--- config.mk ---
export PLATFORM = ihp-sg13g2
export DESIGN_NAME = freq_sweep_ctrl
export DESIGN_NICKNAME = d
export VERILOG_FILES = /design/src/rtl/freq_sweep_pkg.sv /design/src/rtl/freq_sweep_ctrl_tick_prescaler.sv /design/src/rtl/freq_sweep_ctrl.sv
export SDC_FILE = /design/constraint.sdc
export NUM_CORES = 1
export LEC_CHECK = 0
export ABC_AREA = 0
export BUFFER_PORTS_ARGS = -buffer_cell sg13g2_buf_2
export CAP_MARGIN = 40
export CORE_UTILIZATION = 24
export DETAILED_ROUTE_END_ITERATION = 6
export GPL_TIMING_DRIVEN = 0
export MAX_ROUTING_LAYER = Metal4
export SLEW_MARGIN = 20
export SYNTH_ARGS = -nofsm -noshare
export SYNTH_HDL_FRONTEND = slang
export SYNTH_SLANG_ARGS = --single-unit
--- constraint.sdc ---
create_clock -name clk -period 2.3 [get_ports clk]
set_clock_uncertainty 0.05 [all_clocks]
set_input_delay 0.46 -clock clk [delete_from_list [all_inputs] [get_ports clk]]
set_output_delay 0.46 -clock clk [all_outputs]
set_load 0.005 [all_outputs]
--- src/rtl/freq_sweep_pkg.sv ---
// Shared definitions for the frequency sweep sequencer.
//   SEL_W   : width of the synthesizer frequency-select code
//   mode_t  : sweep pattern codes (up, down, ping-pong, hold)
//   state_t : sequencer state encoding
package freq_sweep_pkg;

   localparam int SEL_W = 4;

   typedef enum logic [1:0] {
      MODE_UP       = 2'd0,
      MODE_DOWN     = 2'd1,
      MODE_PINGPONG = 2'd2,
      MODE_HOLD     = 2'd3
   } mode_t;

   typedef enum logic {
      ST_IDLE  = 1'b0,
      ST_DWELL = 1'b1
   } state_t;

endpackage

--- src/rtl/freq_sweep_ctrl_tick_prescaler.sv ---
// Free-running prescaler that divides clk down to the dwell tick rate.
//   clk   : system clock
//   rst_n : asynchronous active-low reset
//   clr   : synchronous clear, count returns to 0 on the next edge
//   tick  : high while the count sits at TICK_DIV-1 (one cycle per period)
module tick_prescaler #(
   parameter int TICK_DIV = 100000
) (
   input  logic clk,
   input  logic rst_n,
   input  logic clr,
   output logic tick
);

   localparam int CNT_W = $clog2(TICK_DIV);
   localparam logic [CNT_W-1:0] LAST = CNT_W'(TICK_DIV - 1);

   logic [CNT_W-1:0] cnt;

   always_ff @(posedge clk or negedge rst_n) begin
      if (!rst_n) begin
         cnt <= '0;
      end else if (clr || cnt == LAST) begin
         cnt <= '0;
      end else begin
         cnt <= cnt + 1'b1;
      end
   end

   // Not gated by clr: the controller folds its own state into clr, and
   // gating here would close a combinational loop through dwell_end.
   assign tick = (cnt == LAST);

endmodule

--- src/rtl/freq_sweep_ctrl.sv ---
// Frequency-select sweep sequencer for the audio synthesizer.
//   clk, rst_n          : clock and asynchronous active-low reset
//   start, abort        : begin a sweep when idle / terminate immediately
//   mode                : 0 up, 1 down, 2 ping-pong, 3 hold
//   lo_sel, hi_sel      : range endpoints, either order
//   dwell               : prescaler ticks per step (0 behaves as 1)
//   continuous          : repeat until abort
//   freq_sel            : code to the synthesizer, 0 = silent
//   busy, step, done    : sweep active / load pulse / completion pulse
//
// state    | meaning
// ST_IDLE  | silent, waiting for start
// ST_DWELL | holding freq_sel, counting dwell*TICK_DIV cycles
module freq_sweep_ctrl
   import freq_sweep_pkg::*;
#(
   parameter int TICK_DIV = 100000,
   parameter int DWELL_W  = 8
) (
   input  logic               clk,
   input  logic               rst_n,
   input  logic               start,
   input  logic               abort,
   input  logic [1:0]         mode,
   input  logic [SEL_W-1:0]   lo_sel,
   input  logic [SEL_W-1:0]   hi_sel,
   input  logic [DWELL_W-1:0] dwell,
   input  logic               continuous,
   output logic [SEL_W-1:0]   freq_sel,
   output logic               busy,
   output logic               step,
   output logic               done
);

   state_t             state;
   mode_t              mode_q;
   logic [DWELL_W-1:0] dwell_q;
   logic [DWELL_W-1:0] dcnt;
   logic               cont_q;
   logic               dir_up;
   logic [SEL_W-1:0]   lo_q;
   logic [SEL_W-1:0]   hi_q;

   logic               tick;
   logic               dwell_end;
   logic               prescale_clr;
   logic [SEL_W-1:0]   next_sel;
   logic               next_dir;
   logic               finish;

   assign dwell_end    = (state == ST_DWELL) && tick && (dcnt == dwell_q - DWELL_W'(1));
   // Prescaler restarts on every load so each code is held a whole number of periods.
   assign prescale_clr = (state == ST_IDLE) || abort || dwell_end;

   tick_prescaler #(.TICK_DIV(TICK_DIV)) u_prescaler (
      .clk   (clk),
      .rst_n (rst_n),
      .clr   (prescale_clr),
      .tick  (tick)
   );

   always_comb begin
      next_sel = freq_sel;
      next_dir = dir_up;
      finish   = 1'b0;
      case (mode_q)
         MODE_UP: begin
            if (freq_sel < hi_q)  next_sel = freq_sel + 1'b1;
            else if (cont_q)      next_sel = lo_q;
            else                  finish   = 1'b1;
         end
         MODE_DOWN: begin
            if (freq_sel > lo_q)  next_sel = freq_sel - 1'b1;
            else if (cont_q)      next_sel = hi_q;
            else                  finish   = 1'b1;
         end
         MODE_PINGPONG: begin
            if (lo_q == hi_q) begin
               finish = !cont_q;
            end else if (dir_up) begin
               if (freq_sel < hi_q) begin
                  next_sel = freq_sel + 1'b1;
               end else begin
                  next_dir = 1'b0;
                  next_sel = hi_q - 1'b1;
               end
            end else if (freq_sel > lo_q) begin
               next_sel = freq_sel - 1'b1;
            end else if (cont_q) begin
               next_dir = 1'b1;
               next_sel = lo_q + 1'b1;
            end else begin
               finish = 1'b1;
            end
         end
         default: finish = !cont_q;
      endcase
   end

   always_ff @(posedge clk or negedge rst_n) begin
      if (!rst_n) begin
         state    <= ST_IDLE;
         mode_q   <= MODE_UP;
         dwell_q  <= DWELL_W'(1);
         dcnt     <= '0;
         cont_q   <= 1'b0;
         dir_up   <= 1'b0;
         lo_q     <= '0;
         hi_q     <= '0;
         freq_sel <= '0;
         busy     <= 1'b0;
         step     <= 1'b0;
         done     <= 1'b0;
      end else begin
         step <= 1'b0;
         done <= 1'b0;
         case (state)
            ST_IDLE: begin
               freq_sel <= '0;
               busy     <= 1'b0;
               if (start && !abort) begin
                  mode_q   <= mode_t'(mode);
                  dwell_q  <= (dwell == '0) ? DWELL_W'(1) : dwell;
                  cont_q   <= continuous;
                  lo_q     <= (lo_sel <= hi_sel) ? lo_sel : hi_sel;
                  hi_q     <= (lo_sel <= hi_sel) ? hi_sel : lo_sel;
                  freq_sel <= (mode_t'(mode) == MODE_DOWN) ?
                              ((lo_sel <= hi_sel) ? hi_sel : lo_sel) :
                              ((lo_sel <= hi_sel) ? lo_sel : hi_sel);
                  dir_up   <= 1'b1;
                  dcnt     <= '0;
                  busy     <= 1'b1;
                  step     <= 1'b1;
                  state    <= ST_DWELL;
               end
            end
            ST_DWELL: begin
               if (abort) begin
                  state    <= ST_IDLE;
                  freq_sel <= '0;
                  busy     <= 1'b0;
                  dcnt     <= '0;
               end else if (dwell_end) begin
                  dcnt <= '0;
                  if (finish) begin
                     state    <= ST_IDLE;
                     freq_sel <= '0;
                     busy     <= 1'b0;
                     done     <= 1'b1;
                  end else begin
                     freq_sel <= next_sel;
                     dir_up   <= next_dir;
                     step     <= 1'b1;
                  end
               end else if (tick) begin
                  dcnt <= dcnt + 1'b1;
               end
            end
            default: state <= ST_IDLE;
         endcase
      end
   end

endmodule

--- ihp-sg13g2_excerpts/config.mk ---
# Some lines of ihp-sg13g2/config.mk
# A value set with ?= is a default, which the design's own settings replace.
export DONT_USE_CELLS += \
sg13g2_lgcp_1 \
sg13g2_sighold \
sg13g2_slgcp_1 \
sg13g2_dfrbp_2
export IO_PLACER_V ?= Metal2
export IO_PLACER_H ?= Metal3
export CORE_MARGIN ?= 17.5
export PLACE_DENSITY ?= 0.65
export MIN_ROUTING_LAYER    ?= Metal2
export MAX_ROUTING_LAYER    ?= Metal5
--- ihp-sg13g2_excerpts/tech.lef ---
# Some lines of ihp-sg13g2/lef/sg13g2_tech.lef
LAYER Metal2
  TYPE ROUTING ;
  DIRECTION VERTICAL ;
  PITCH 0.48 ;
  WIDTH 0.20 ;
END Metal2
LAYER Metal3
  TYPE ROUTING ;
  DIRECTION HORIZONTAL ;
  PITCH 0.42 ;
  WIDTH 0.20 ;
END Metal3
LAYER Metal4
  TYPE ROUTING ;
  DIRECTION VERTICAL ;
  PITCH 0.48 ;
  WIDTH 0.20 ;
END Metal4
LAYER Metal5
  TYPE ROUTING ;
  DIRECTION HORIZONTAL ;
  PITCH 0.42 ;
  WIDTH 0.20 ;
END Metal5
# Some lines of ihp-sg13g2/lef/sg13g2_stdcell.lef
SITE CoreSite
  CLASS CORE ;
  SIZE 0.48 BY 3.78 ;
END CoreSite
--- ihp-sg13g2_excerpts/setRC.tcl ---
# Some lines of ihp-sg13g2/setRC.tcl
# kohm/um and pF/um, for estimates until the routed wires are extracted.
set_layer_rc -layer Metal2 -resistance 2.53519E-03 -capacitance 1.69121E-04
set_layer_rc -layer Metal3 -resistance 1.54329E-03 -capacitance 1.82832E-04
set_layer_rc -layer Metal4 -resistance 6.31424E-04 -capacitance 1.66454E-04
set_layer_rc -layer Metal5 -resistance 6.84051E-04 -capacitance 8.57431E-05
set_wire_rc -signal -resistance 2.07259E-03 -capacitance 1.73072E-04
set_wire_rc -clock -resistance 2.48603E-03 -capacitance 1.44812E-04
--- ihp-sg13g2_excerpts/cells.lib ---
/* Excerpt of the cell library that the flow read, with its values unchanged. Cells: for some kinds
   of gate, the type with the most instances after synthesis of the first run. It also covers part
   of the worst setup path after layout of the first run. Some of that path's arcs have their delay
   table, with only the index points near the path's slews and loads. Of an arc's conditions, only
   those that set its delay on the path are kept. The other tables are samples, cut to their first
   index points. Other cells, attributes and tables are omitted. */
/* ihp-sg13g2/lib/sg13g2_stdcell_typ_1p20V_25C.lib */
library (sg13g2_stdcell_typ_1p20V_25C) {
  delay_model : table_lookup;
  capacitive_load_unit (1,pf);
  leakage_power_unit : "1pW";
  time_unit : "1ns";
  voltage_unit : "1V";
  nom_temperature : 25;
  nom_voltage : 1.2;
  operating_conditions (sg13g2_stdcell_typ_1p20V_25C) {
    process : 1;
    temperature : 25;
    voltage : 1.2;
  }
  power_lut_template (POWER_7x7ds1) {
    variable_1 : input_transition_time;
    variable_2 : total_output_net_capacitance;
  }
  lu_table_template (TIMING_DELAY_7x7ds1) {
    variable_1 : input_net_transition;
    variable_2 : total_output_net_capacitance;
  }
  power_lut_template (passive_POWER_7x1ds1) {
    variable_1 : input_transition_time;
  }
  cell (sg13g2_a21oi_1) {
    area : 9.072;
    pin (Y) {
      direction : "output";
      function : "!((A1*A2)+B1)";
      max_capacitance : 0.3;
      timing () {
        related_pin : "A2";
        timing_sense : negative_unate;
        timing_type : combinational;
        cell_rise (TIMING_DELAY_7x7ds1) {
          index_1 ("0.0186, 0.0966");
          index_2 ("0.001, 0.0234");
          values ( \
            "0.0549455, 0.186451", \
            "0.0831245, 0.219637" \
          );
        }
      }
    }
    pin (A1) {
      direction : "input";
      capacitance : 0.00301392;
    }
    pin (A2) {
      direction : "input";
      capacitance : 0.00304949;
    }
    pin (B1) {
      direction : "input";
      capacitance : 0.00287829;
    }
  }
  cell (sg13g2_buf_1) {
    area : 7.2576;
    pin (X) {
      direction : "output";
      function : "A";
      max_capacitance : 0.3;
      timing () {
        related_pin : "A";
        timing_sense : positive_unate;
        timing_type : combinational;
        cell_rise (TIMING_DELAY_7x7ds1) {
          index_1 ("0.0186, 0.0966");
          index_2 ("0.0234, 0.039, 0.0648");
          values ( \
            "0.115315, 0.158891, 0.230819", \
            "0.149228, 0.192875, 0.26469" \
          );
        }
      }
    }
    pin (A) {
      direction : "input";
      capacitance : 0.00226339;
    }
  }
  cell (sg13g2_dfrbpq_1) {
    area : 48.9888;
    cell_leakage_power : 510.516;
    pin (Q) {
      direction : "output";
      function : "IQ";
      max_capacitance : 0.3;
      timing () {
        related_pin : "CLK";
        timing_sense : non_unate;
        timing_type : rising_edge;
        cell_rise (TIMING_DELAY_7x7ds1) {
          index_1 ("0.0186, 0.0966");
          index_2 ("0.001, 0.0234, 0.039");
          values ( \
            "0.156312, 0.221556, 0.264872", \
            "0.193883, 0.259702, 0.303134" \
          );
        }
      }
    }
    pin (CLK) {
      direction : "input";
      capacitance : 0.00276968;
      internal_power () {
        rise_power (passive_POWER_7x1ds1) {
          index_1 ("0.0186, 0.0966");
          values ( \
            "0.0110468, 0.0106605" \
          );
        }
      }
    }
    pin (D) {
      direction : "input";
      capacitance : 0.00141962;
    }
    pin (RESET_B) {
      direction : "input";
      capacitance : 0.00508666;
    }
    ff (IQ,IQN) {
      clear : "RESET_B'";
      clocked_on : "CLK";
      next_state : "D";
    }
  }
  cell (sg13g2_mux2_1) {
    area : 18.144;
    pin (X) {
      direction : "output";
      function : "(!S*A0)+(S*A1)";
      max_capacitance : 0.3;
      timing () {
        related_pin : "S";
        timing_sense : negative_unate;
        timing_type : combinational;
        when : "(A0 * !A1)";
        cell_fall (TIMING_DELAY_7x7ds1) {
          index_1 ("0.174, 0.3294");
          index_2 ("0.001, 0.0234");
          values ( \
            "0.193266, 0.259153", \
            "0.223782, 0.289763" \
          );
        }
      }
    }
    pin (A0) {
      direction : "input";
      capacitance : 0.00278055;
    }
    pin (A1) {
      direction : "input";
      capacitance : 0.00288461;
    }
    pin (S) {
      direction : "input";
      capacitance : 0.00505031;
    }
  }
  cell (sg13g2_nand2_1) {
    area : 7.2576;
    cell_leakage_power : 81.2456;
    pin (Y) {
      direction : "output";
      function : "!(A*B)";
      max_capacitance : 0.3;
      timing () {
        related_pin : "A";
        timing_sense : negative_unate;
        timing_type : combinational;
        cell_rise (TIMING_DELAY_7x7ds1) {
          index_1 ("0.0966, 0.174");
          index_2 ("0.001, 0.0234");
          values ( \
            "0.0437056, 0.129513", \
            "0.0541793, 0.163308" \
          );
        }
      }
    }
    pin (A) {
      direction : "input";
      capacitance : 0.00288593;
    }
    pin (B) {
      direction : "input";
      capacitance : 0.00297812;
    }
  }
  cell (sg13g2_nor2_1) {
    area : 7.2576;
    cell_leakage_power : 82.9235;
    pin (Y) {
      direction : "output";
      function : "!(A+B)";
      max_capacitance : 0.3;
    }
    pin (A) {
      direction : "input";
      capacitance : 0.00304068;
    }
    pin (B) {
      direction : "input";
      capacitance : 0.00291906;
    }
  }
  cell (sg13g2_o21ai_1) {
    area : 9.072;
    cell_leakage_power : 126.64;
    pin (Y) {
      direction : "output";
      function : "!((A1+A2)*B1)";
      max_capacitance : 0.3;
      timing () {
        related_pin : "A2";
        timing_sense : negative_unate;
        timing_type : combinational;
        cell_rise (TIMING_DELAY_7x7ds1) {
          index_1 ("0.0966, 0.174, 0.3294");
          index_2 ("0.001, 0.0234");
          values ( \
            "0.0878974, 0.251992", \
            "0.108542, 0.286795", \
            "0.138326, 0.351492" \
          );
        }
      }
      internal_power () {
        related_pin : "B1";
        rise_power (POWER_7x7ds1) {
          index_1 ("0.0186, 0.0966");
          index_2 ("0.001, 0.0234");
          values ( \
            "0.00172614, 0.00224959", \
            "0.00156982, 0.00200902" \
          );
        }
      }
    }
    pin (A1) {
      direction : "input";
      capacitance : 0.00337155;
    }
    pin (A2) {
      direction : "input";
      capacitance : 0.0033406;
    }
    pin (B1) {
      direction : "input";
      capacitance : 0.00320963;
    }
  }
  cell (sg13g2_xor2_1) {
    area : 14.5152;
    cell_leakage_power : 184.817;
    pin (X) {
      direction : "output";
      function : "(A^B)";
      max_capacitance : 0.3;
    }
    pin (A) {
      direction : "input";
      capacitance : 0.00574527;
    }
    pin (B) {
      direction : "input";
      capacitance : 0.00513561;
    }
  }
}
**Cells and area after synthesis of the first run, for the excerpt's cell types**

Cells by type:

| library cell | count | area (µm²) |
|---|---|---|
| dfrbpq_1 | 53 | 2,596.4 |
| nor2_1 | 49 | 355.6 |
| nand2_1 | 43 | 312.1 |
| o21ai_1 | 41 | 372.0 |
| xor2_1 | 24 | 348.4 |
| mux2_1 | 20 | 362.9 |
| a21oi_1 | 18 | 163.3 |
| buf_1 | 18 | 130.6 |
| types not in the excerpt (23) | 169 | 1,768.5 |
| total | 435 | 6,409.8 |

**Slew, load and delay along the final worst setup path of the first run**

With extracted wires. A load is pins plus wire; the timer also models wire resistance, so a delay can differ from the table's value at that load.

- Path kind: reg2reg
- Clock arrival at the launching flip-flop: 0.1739 ns

Arcs:

| library cell | pins | edge in and out | wire delay to the input (ns) | input slew (ns) | fanout | load capacitance (pF) | arc delay (ns) | output arrival (ns) |
|---|---|---|---|---|---|---|---|---|
| dfrbpq_1 | CLK -> Q | rise -> rise | 0.0000 | 0.0321 | 2 | 0.0067 | 0.1794 | 0.3533 |
| buf_2 | A -> X | rise -> rise | 0.0001 | 0.0376 | 3 | 0.0115 | 0.0812 | 0.4346 |
| buf_1 | A -> X | rise -> rise | 0.0001 | 0.0347 | 8 | 0.0465 | 0.1860 | 0.6207 |
| nand2b_1 | B -> Y | rise -> fall | 0.0014 | 0.1941 | 4 | 0.0178 | 0.1732 | 0.7953 |
| o21ai_1 | A2 -> Y | fall -> rise | 0.0001 | 0.1342 | 4 | 0.0185 | 0.2313 | 1.0268 |
| a21oi_1 | A1 -> Y | rise -> fall | 0.0002 | 0.2178 | 3 | 0.0159 | 0.1840 | 1.2110 |
| nand2_1 | A -> Y | fall -> rise | 0.0002 | 0.1398 | 1 | 0.0031 | 0.0588 | 1.2700 |
| buf_2 | A -> X | rise -> rise | 0.0000 | 0.0462 | 2 | 0.0110 | 0.0846 | 1.3547 |
| buf_1 | A -> X | rise -> rise | 0.0000 | 0.0341 | 8 | 0.0421 | 0.1739 | 1.5287 |
| mux2_1 | S -> X | rise -> fall | 0.0007 | 0.1764 | 1 | 0.0038 | 0.2021 | 1.7315 |
| a21oi_1 | A2 -> Y | fall -> rise | 0.0000 | 0.0373 | 1 | 0.0044 | 0.0818 | 1.8133 |
| o21ai_1 | B1 -> Y | rise -> fall | 0.0000 | 0.0713 | 1 | 0.0034 | 0.0561 | 1.8694 |
| a21o_1 | A2 -> X | fall -> fall | 0.0000 | 0.0444 | 1 | 0.0026 | 0.1155 | 1.9850 |

- Arrival: 1.9850 ns
- Required time: 2.3121 ns
- Path slack: 0.3271 ns

==> results of run 1 <==
-- cells in the mapped netlist (all sizes together) --
| cell type | n |
|---|---|
| a221oi | 12 |
| nand4 | 3 |
| nor2b | 9 |
| or2 | 6 |
| mux2 | 20 |
| and3 | 1 |
| xnor2 | 15 |
| inv | 23 |
| nand2 | 44 |
| xor2 | 24 |
| buf | 29 |
| nor3 | 13 |
| o21ai | 41 |
| a21oi | 20 |
| and2 | 6 |
| and4 | 5 |
| dfrbpq | 53 |
| nor4 | 8 |
| a22oi | 13 |
| nor2 | 51 |
| nand3 | 14 |
| a21o | 6 |
| nand3b | 2 |
| nand2b | 17 |
-- critical path, delay by kind of cell (launching register included) --
family          cells  cell delay, ps
simple gates        2             230
compound gates      5             670
mux                 1             200
buf+inv             4             520
flops               1             180
-- cell type report --
type / count / share of cell area, %
buffer: 29 / 3.85
inverter: 23 / 1.77
multi-input combinational: 330 / 48.3
clock inverter: 3 / 0.231
timing repair buffer: 52 / 6.08
sequential: 53 / 36.7
clock buffer: 9 / 3.00
-- kinds of logic (layout without fill, tap and decap cells) --
family / Yosys count / after routing / share of synthesized area [%]
multiplexers: 20 / 20 / 5.66
flip-flops: 53 / 53 / 40.5
AO/OA/AOI/OAI: 92 / 92 / 14.9
AND/OR/NAND/NOR: 179 / 179 / 23.9
buffers and inverters: 52 / 116 / 6.20
XOR/XNOR: 39 / 39 / 8.83
-- power breakdown --
group / switching, mW / internal [mW] / total (mW)
clock network: 0.229 / 0.292 / 0.522
registers: 0.108 / 1.57 / 1.68
logic: 0.942 / 0.675 / 1.62
total: 1.28 / 2.54 / 3.82
-- state kept, by name (all words and copies together), names as in the netlist, 2 cells and up --
name	cells
dcnt	8
freq_sel	4
u_prescaler.cnt	17
hi_q	4
dwell_q	8
mode_q	2
lo_q	4
-- path summary, 6_finish.rpt --
check	from	endpoint	slack [ps]	cells after the start
hold reg to reg	u_prescaler.cnt[0]	u_prescaler.cnt[0]	270	1
hold / removal	u_prescaler.cnt[0]	u_prescaler.cnt[0]	270	1
setup / recovery	freq_sel[0]	freq_sel[1]	330	12
max in group asynchronous	rst_n	mode_q[1]	790	5
min in group asynchronous	rst_n	dcnt[3]	570	2
setup reg to reg	freq_sel[0]	freq_sel[1]	330	12
-- per-layer routing --
layer,vias up,share of wire [%],GRT usage [%]
Metal4,0,4.3,0.0450
Metal3,86,42,6.63
Metal1,1658,-,-
Metal2,1394,54,11.5
Metal5,-,0,-
-- metrics by stage --
stage,hold WS (ps),util [%]
global route,288,27.4
CTS,267,27.4
global placement,251,25.8
floorplan,231,-
finish,266,27.4
detailed placement,258,26.5
==> impl_metrics.ini, run 1 <==
[run_status]
run_status = completed

[die]
die_w_um = 198
core-area_sq_um = 25800
rows = 42
pin_count = 30
n_tap_cell = 0
die_h_um = 198
die_footprint_sq_um = 39400
initial_core_util_pct = 24.8

[synthesis]
synth.yosys.warnings = 1
ys_ff_latch = 53
synth_seq_area_share_pct = 40.5
netlist_instances = 435
yosys.area.top_type_share_pct = 40.5
synth_area_leaders = sg13g2_dfrbpq_1 41%, sg13g2_o21ai_1 5.8%, sg13g2_mux2_1 5.7%, sg13g2_nor2_1 5.5%, sg13g2_xor2_1 5.4%
library_cells_used_by_synthesis = 31
synth_top_cell_by_area = sg13g2_dfrbpq_1
post_synth_instance_area_sq_um = 6410
synth_area_per_cell_sq_um = 14.7
synthesis.nets = 458

[routing]
drt_pre_antenna_iters = 4
detailroute.wirelength.metal3_mm = 5.31
antenna_left = 0
number_of_design_rule_violations_left_after_detail_routing = 0
drt_iter0_markers = 180
drt-wirelength-per-cell_um = 25.5
wl_metal2_mm = 6.86
detail_route.wirelength_mm = 12.7
wl_metal4_um = 547
drt-vias-per-instance = 6.29
num_vias = 3138

[cells_and_area]
drive_above_1_share_pct = 11.0
layout_common_cells = 53 x sg13g2_dfrbpq_1, 49 x sg13g2_nor2_1, 43 x sg13g2_nand2_1, 41 x sg13g2_buf_1, 41 x sg13g2_o21ai_1
num_antenna_cells = 0
fillers = 1799
syn2layout_area_growth_pct = 10.3
multi_input_gate_area_sq_um = 3420
final_design_area_excluding_fillers_sq_um = 7070
regArea_sq_um = 2600
leading_cell_type_in_the_layout_fill_and_taps_excluded = sg13g2_dfrbpq_1
finalNonFillerCells = 499
final_nets = 521

[clock_network]
path_clk_slew_ps = 30
cts_post_setup_buffers_inserted = 0
post_cts_hold_buffer_count = 0
ctsLongestPathBuffers = 2
numCtsBuffers = 9
ctsResizeCount = 0
h-tree-depth = 3
cts-root-buf = sg13g2_buf_8
clock_sink_count = 53
clock_latency_ps = 170
cts_tree = built

[global_route]
grt_max_degree = 9
globalRouteOverflowTotal = 0
wire_length_of_the_first_global_routing_pass_mm = 20.4
grt_antenna_before_repair = 0
grt_usage_pct = 6.10
first_global_vias = 3189

[setup_path]
start_kind = flip-flop
critPathSlowestCell = sg13g2_o21ai_1
path_max_fanout = 8
cp_arrival_ps = 1980
critPathRequiredTime_ps = 2310
worst-setup-path-type = flip-flop to flip-flop
slowest_delay_ps = 230
worst_setup_path_end_kind = flip-flop
crit_chain = buf_2 -> buf_1 -> nand2b_1 -> o21ai_1 -> a21oi_1 -> nand2_1 -> buf_2 -> buf_1 -> mux2_1 -> a21oi_1 -> o21ai_1 -> a21o_1

[timing]
rsz0062_at_grt = false
timing_hold_violations_final = 0
final_setup_viols = 0
final.min_clock_period_ps = 1970
slew-limit-headroom_pct = 85.8
finalCritPeriodShare_pct = 85.8
worst_pin_slew_ps = 357
fanout_violations = 0
setup_total_negative_slack_ps = 0
timing.fmax_ghz = 0.507
max_slew_violation_total_from_the_final_report = 0
minimum_setup_slack_in_the_final_design_ps = 327

[place]
global_placer_s_final_weighted_congestion = 0.587
placement.setup.worst_slack_ps = 363
post-place-cells = 487
detailed_place_hpwl_mm = 10.2
placed_cell_area_sq_um = 6840
port-buffer-count = 29

[pwr]
ir_worst_vdd_mv = 5.07
design_power_total_mw = 3.82
leakage_nw = 1190
power_per_cell_area_nw_per_um2 = 541

[job]
max_cap_viol_count = 0

[min_path]
hp-class = flip-flop to flip-flop
(Power assumes the default switching activity.)
==> run 2, diff against run 1 <==
clock period = 1.75 ns   (was 2.3 ns; I/O delays follow)
==> run 2 against run 1 <==
Against the previous run:
- cell count increased by 5.4%
- routed wire length is 6.2% higher
- critical path depth rose by 2
- flip-flop and latch count did not move
- global-route usage is 0.15 points higher
- sequential power increased by 32%
- setup slack got worse by 310 ps
- clock power increased by 31%
- via count is 4.5% higher
- sequential share of layout area shrank 1.7 points
- highest routed layer unchanged
- combinational power increased by 49%
==> impl_metrics.ini, run 2 (same netlist as run 1, synthesis figures left out) <==
[routing]
antenna_left = 0
drt-wirelength-per-cell_um = 25.7
detail_route.wirelength_mm = 13.5
num_vias = 3279
number_of_design_rule_violations_left_after_detail_routing = 0
wl_metal2_mm = 7.53
drt-vias-per-instance = 6.23
drt_pre_antenna_iters = 4
drt_iter0_markers = 207
wl_metal4_um = 582
detailroute.wirelength.metal3_mm = 5.40

[min_path]
hp-class = flip-flop to flip-flop
hold_path.startpoint = u_prescaler.cnt[0]
min_to = u_prescaler.cnt[0]
whs_path_depth = 1

[timing]
finalCritPeriodShare_pct = 99.1
fanout_violations = 0
worst_pin_slew_ps = 256
final.min_clock_period_ps = 1730
max_slew_violation_total_from_the_final_report = 0
final_setup_viols = 0
slew-limit-headroom_pct = 89.8
hold-worst-slack_ps = 225
rsz0062_at_grt = true
timing_hold_violations_final = 0
setup_total_negative_slack_ps = 0
timing.fmax_ghz = 0.576

[clock_network]
clock_sink_count = 53
clock_latency_ps = 170
post_cts_hold_buffer_count = 0
numCtsBuffers = 9
cts_tree = built
path_clk_slew_ps = 30
ctsLongestPathBuffers = 2
h-tree-depth = 3
cts-root-buf = sg13g2_buf_8

[setup_path]
cp_arrival_ps = 1730
crit_family = compound AO/OA/AOI/OAI gates
depth_of_the_most_critical_reg_to_reg_path = 14
start_kind = flip-flop
critPathBufInv = 6
reg2reg_setup_slack_ps = 20
slowest_delay_ps = 210
r2r_end = freq_sel[3]
crit_chain = buf_8 -> nand2b_2 -> o21ai_1 -> buf_1 -> buf_1 -> buf_1 -> buf_1 -> buf_1 -> a221oi_1 -> mux2_1 -> o21ai_1 -> nor2_1 -> o21ai_1 -> a22oi_1
worst-setup-path-type = flip-flop to flip-flop
worst_path_most_repeated_cell = sg13g2_buf_1
critPathRequiredTime_ps = 1750
r2r_start = lo_q[0]
worst_setup_path_end_kind = flip-flop
path_max_fanout = 8
critPathSlowestCell = sg13g2_a221oi_1

[die]
die_h_um = 198
die_footprint_sq_um = 39400
n_tap_cell = 0
die_w_um = 198
rows = 42
initial_core_util_pct = 24.8
pin_count = 30
core-area_sq_um = 25800

[cells_and_area]
reg_top3 = u_prescaler.cnt (17), dcnt (8), dwell_q (8)
layout_common_cells = 56 x sg13g2_buf_1, 50 x sg13g2_dfrbpq_1, 44 x sg13g2_nor2_1, 42 x sg13g2_nand2_1, 41 x sg13g2_o21ai_1
drive_above_1_share_pct = 16.2
num_antenna_cells = 0
final_design_area_excluding_fillers_sq_um = 7430
final_core_utilization_pct = 28.8
leading_cell_type_in_the_layout_fill_and_taps_excluded = sg13g2_buf_1
multi_input_gate_area_sq_um = 3480
largest-register = u_prescaler.cnt
regArea_sq_um = 2600
fillers = 1776
largest_register_ffs = 17
syn2layout_area_growth_pct = 15.9
final_nets = 548

[place]
placed_cell_area_sq_um = 6840
global_placer_s_final_weighted_congestion = 0.587
port-buffer-count = 29
detailed_place_hpwl_mm = 10.2

[global_route]
wire_length_of_the_first_global_routing_pass_mm = 20.9
grt_usage_pct = 6.25
grt_antenna_before_repair = 0
globalRouteOverflowTotal = 0
grt_max_degree = 9
first_global_vias = 3265

[run_status]
run_status = completed

[pwr]
power_per_cell_area_nw_per_um2 = 717
leakage_nw = 1180
ir_worst_vdd_mv = 6.34
design_power_total_mw = 5.32

[job]
max_cap_viol_count = 0
==> run 2: changes by cell type in the layout (fill, tap and decap cells not counted), sizes merged <==
cell  change
buf      +27
==> run 2: where the power goes <==
| part | internal (mW) | switching [mW] | total (mW) |
|---|---|---|---|
| combinational | 1.08 | 1.34 | 2.42 |
| clock | 0.384 | 0.300 | 0.685 |
| sequential | 2.07 | 0.150 | 2.22 |
| total | 3.53 | 1.79 | 5.32 |
==> run 2: cell type report <==
class                   instances  area share, %
clock inverters                 3          0.220
plain buffers                  26           3.47
repair buffers                 82           9.91
inverters                      23           1.73
flip-flops and latches         53           35.0
multi-input cells             330           46.8
clock buffers                   9           2.86
==> run 2: worst max path at each step <==
stage	slack [ps]	from	cells past startpoint	end
detailed placement	-190	u_prescaler.cnt[0]	9	freq_sel[0]
CTS	0.8	mode_q[1]	10	freq_sel[1]
finish	20	lo_q[0]	14	freq_sel[3]
global placement	-160	u_prescaler.cnt[0]	9	freq_sel[1]
global route	-80	u_prescaler.cnt[0]	11	freq_sel[2]
floorplan	130	u_prescaler.cnt[0]	10	u_prescaler.cnt[16]
==> run 2: layer usage <==
layer | vias to the layer above | part of all wire, % | track usage [%]
Metal3 | 95 | 40 | 6.72
Metal1 | 1714 | - | -
Metal2 | 1470 | 56 | 11.8
Metal5 | - | 0 | -
Metal4 | 0 | 4.3 | 0.135
==> run 2: per-stage QoR <==
step / instances / setup slack (ps)
finish: 526 / 15.2
global route: 526 / -85.0
CTS: 511 / 0.835
detailed placement: 487 / -187
global placement: 464 / -163
floorplan: 435 / 129
==> run 2: what timing repair did <==
item / CTS / global route
setup buffers: 12 / 18
gates resized for setup: 9 / 25
setup endpoints to repair: 18 / 17
pin swaps: 4 / 18
==> run 3, diff against run 2 <==
CTS_BUF_LIST = sg13g2_buf_4   (was unset)
==> run 3 against run 2 <==
Against the previous run:
- routed wire length decreased by 1.2%
- die area unchanged
- critical endpoint is now freq_sel[1]
- core utilization decreased by 0.34 points
- first-iteration DRC count increased by 14%
- highest routed layer unchanged
- critical path depth decreased by 3
- flip-flop and latch count unchanged
- design area decreased by 1.2%
- combinational power about the same
- global-route usage about the same
- sequential share of layout area increased by 0.46 points
- largest cell class unchanged
- worst hold slack about the same
- cell count decreased by 0.19%
==> impl_metrics.ini, run 3 (same netlist as run 1, synthesis figures left out) <==
[min_path]
hold_path.startpoint = mode[1]
whs_path_depth = 3
min_to = mode_q[1]
hp-class = input port to flip-flop

[timing]
slew-limit-headroom_pct = 89.4
final_setup_viols = 0
minimum_setup_slack_in_the_final_design_ps = 44.9
max_slew_violation_total_from_the_final_report = 0
finalCritPeriodShare_pct = 97.4
worst_pin_slew_ps = 266
timing.fmax_ghz = 0.586
timing_hold_violations_final = 0
final.min_clock_period_ps = 1710
fanout_violations = 0
hold-worst-slack_ps = 225
rsz0062_at_grt = true

[setup_path]
critPathRequiredTime_ps = 1830
reg2reg_setup_slack_ps = 40
crit_family = simple AND/OR/NAND/NOR gates
cp_arrival_ps = 1780
start_kind = flip-flop
crit_chain = and4_1 -> and2_1 -> buf_8 -> nand4_1 -> buf_4 -> or2_1 -> nor4_2 -> buf_8 -> a21o_1 -> o21ai_1 -> a21o_1
path_max_fanout = 6
r2r_end = freq_sel[1]
critPathSlowestCell = sg13g2_dfrbpq_2
critPathBufInv = 3
slowest_delay_ps = 200
depth_of_the_most_critical_reg_to_reg_path = 11
worst-setup-path-type = flip-flop to flip-flop
worst_setup_path_end_kind = flip-flop
r2r_start = u_prescaler.cnt[3]

[die]
die_h_um = 198
core-area_sq_um = 25800
pin_count = 30
die_w_um = 198
initial_core_util_pct = 24.8
rows = 42
n_tap_cell = 0
die_footprint_sq_um = 39400

[clock_network]
ctsLongestPathBuffers = 2
numCtsBuffers = 9
clock_latency_ps = 240
h-tree-depth = 3
cts-root-buf = sg13g2_buf_4
clock_sink_count = 53
path_clk_slew_ps = 50
cts_tree = built
post_cts_hold_buffer_count = 0

[cells_and_area]
largest-register = u_prescaler.cnt
reg_top3 = u_prescaler.cnt (17), dcnt (8), dwell_q (8)
final_core_utilization_pct = 28.4
largest_register_ffs = 17
drive_above_1_share_pct = 17.1
fillers = 1786
num_antenna_cells = 0
leading_cell_type_in_the_layout_fill_and_taps_excluded = sg13g2_buf_1
final_nets = 547
layout_common_cells = 53 x sg13g2_buf_1, 48 x sg13g2_dfrbpq_1, 45 x sg13g2_nor2_1, 43 x sg13g2_nand2_1, 42 x sg13g2_buf_2
syn2layout_area_growth_pct = 14.6

[routing]
num_vias = 3290
drt-vias-per-instance = 6.27
number_of_design_rule_violations_left_after_detail_routing = 0
detail_route.wirelength_mm = 13.4
antenna_left = 0
drt_iter0_markers = 237
drt-wirelength-per-cell_um = 25.4
drt_pre_antenna_iters = 4

[global_route]
grt_max_degree = 9
first_global_vias = 3279
wire_length_of_the_first_global_routing_pass_mm = 20.9
globalRouteOverflowTotal = 0
grt_usage_pct = 6.23
grt_antenna_before_repair = 0

[place]
placement.setup.worst_slack_ps = -187
port-buffer-count = 29
global_placer_s_final_weighted_congestion = 0.587
detailed_place_hpwl_mm = 10.2

[pwr]
share_seq_of_total_power_pct = 43.3
ir_worst_vdd_mv = 7.49
power_per_cell_area_nw_per_um2 = 693
p_sw_share_pct = 34.6
internal-power_mw = 3.33
net-switching-power_mw = 1.76
pwr-share-clk_pct = 9.1
leakage_nw = 1180
pwr-share-comb_pct = 47.6
design_power_total_mw = 5.09

[job]
max_cap_viol_count = 0

[run_status]
run_status = completed
run 3: changes by cell type in the layout (fill, tap and decap cells not counted), sizes merged:
cell / change
buf: -1
run 3: area by class of cell:
type / instances / area, sq um / share of cell area (%)
multi-input cells: 330 / 3490 / 47.5
flip-flops and latches: 53 / 2610 / 35.5
repair buffers: 80 / 719 / 9.78
plain buffers: 27 / 258 / 3.51
clock buffers: 9 / 131 / 1.78
inverters: 23 / 129 / 1.75
clock inverters: 3 / 16.3 / 0.222
run 3: worst max-delay path by stage:
stage,from,cells past startpoint,endpoint
after floorplan,u_prescaler.cnt[0],10,u_prescaler.cnt[16]
after global placement,u_prescaler.cnt[0],9,freq_sel[1]
after detailed placement,u_prescaler.cnt[0],9,freq_sel[0]
after CTS,u_prescaler.cnt[1],11,dcnt[7]
after global routing,u_prescaler.cnt[1],11,freq_sel[2]
final,u_prescaler.cnt[3],11,freq_sel[1]
run 3: per-layer routing:
metal / routed length, um / vias to the layer above / GRT usage, % / part of all wire [%]
Metal4: 758 / 0 / 0.135 / 5.7
Metal1: - / 1707 / - / -
Metal5: 0 / - / - / 0
Metal3: 5450 / 120 / 6.73 / 41
Metal2: 7140 / 1463 / 11.7 / 53
run 3: per-stage QoR:
step	instance area (sq um)	cells	setup TNS (ps)
after floorplan	6410	435	0
after global placement	6670	464	-1580
after detailed placement	6840	487	-2230
after CTS	7150	511	0
after global routing	7340	525	-199
final	7340	525	0
run 3: timing repair:
item	in CTS	in global routing
setup buffers	12	16
gates cloned	0	0
resized for setup	12	22
setup endpoints to repair	18	17
pin swaps	4	20
run 3: worst register-to-register path, stage by stage (launching register included):
cell and delay (ps):
sg13g2_dfrbpq_2 200, sg13g2_and4_1 190, sg13g2_and2_1 110, sg13g2_buf_8 80
sg13g2_nand4_1 100, sg13g2_buf_4 120, sg13g2_or2_1 120, sg13g2_nor4_2 170
sg13g2_buf_8 120, sg13g2_a21o_1 130, sg13g2_o21ai_1 90, sg13g2_a21o_1 120
run 3: power by group through the flow:
stage | logic, mW | clock network, mW | registers, mW
finish | 2.43 | 0.462 | 2.20
floorplan | 1.56 | 0 | 2.18
global route | 2.66 | 0.524 | 2.23
CTS | 2.23 | 0.477 | 2.21
global placement | 2.01 | 0 | 2.23
detailed placement | 2.10 | 0 | 2.23
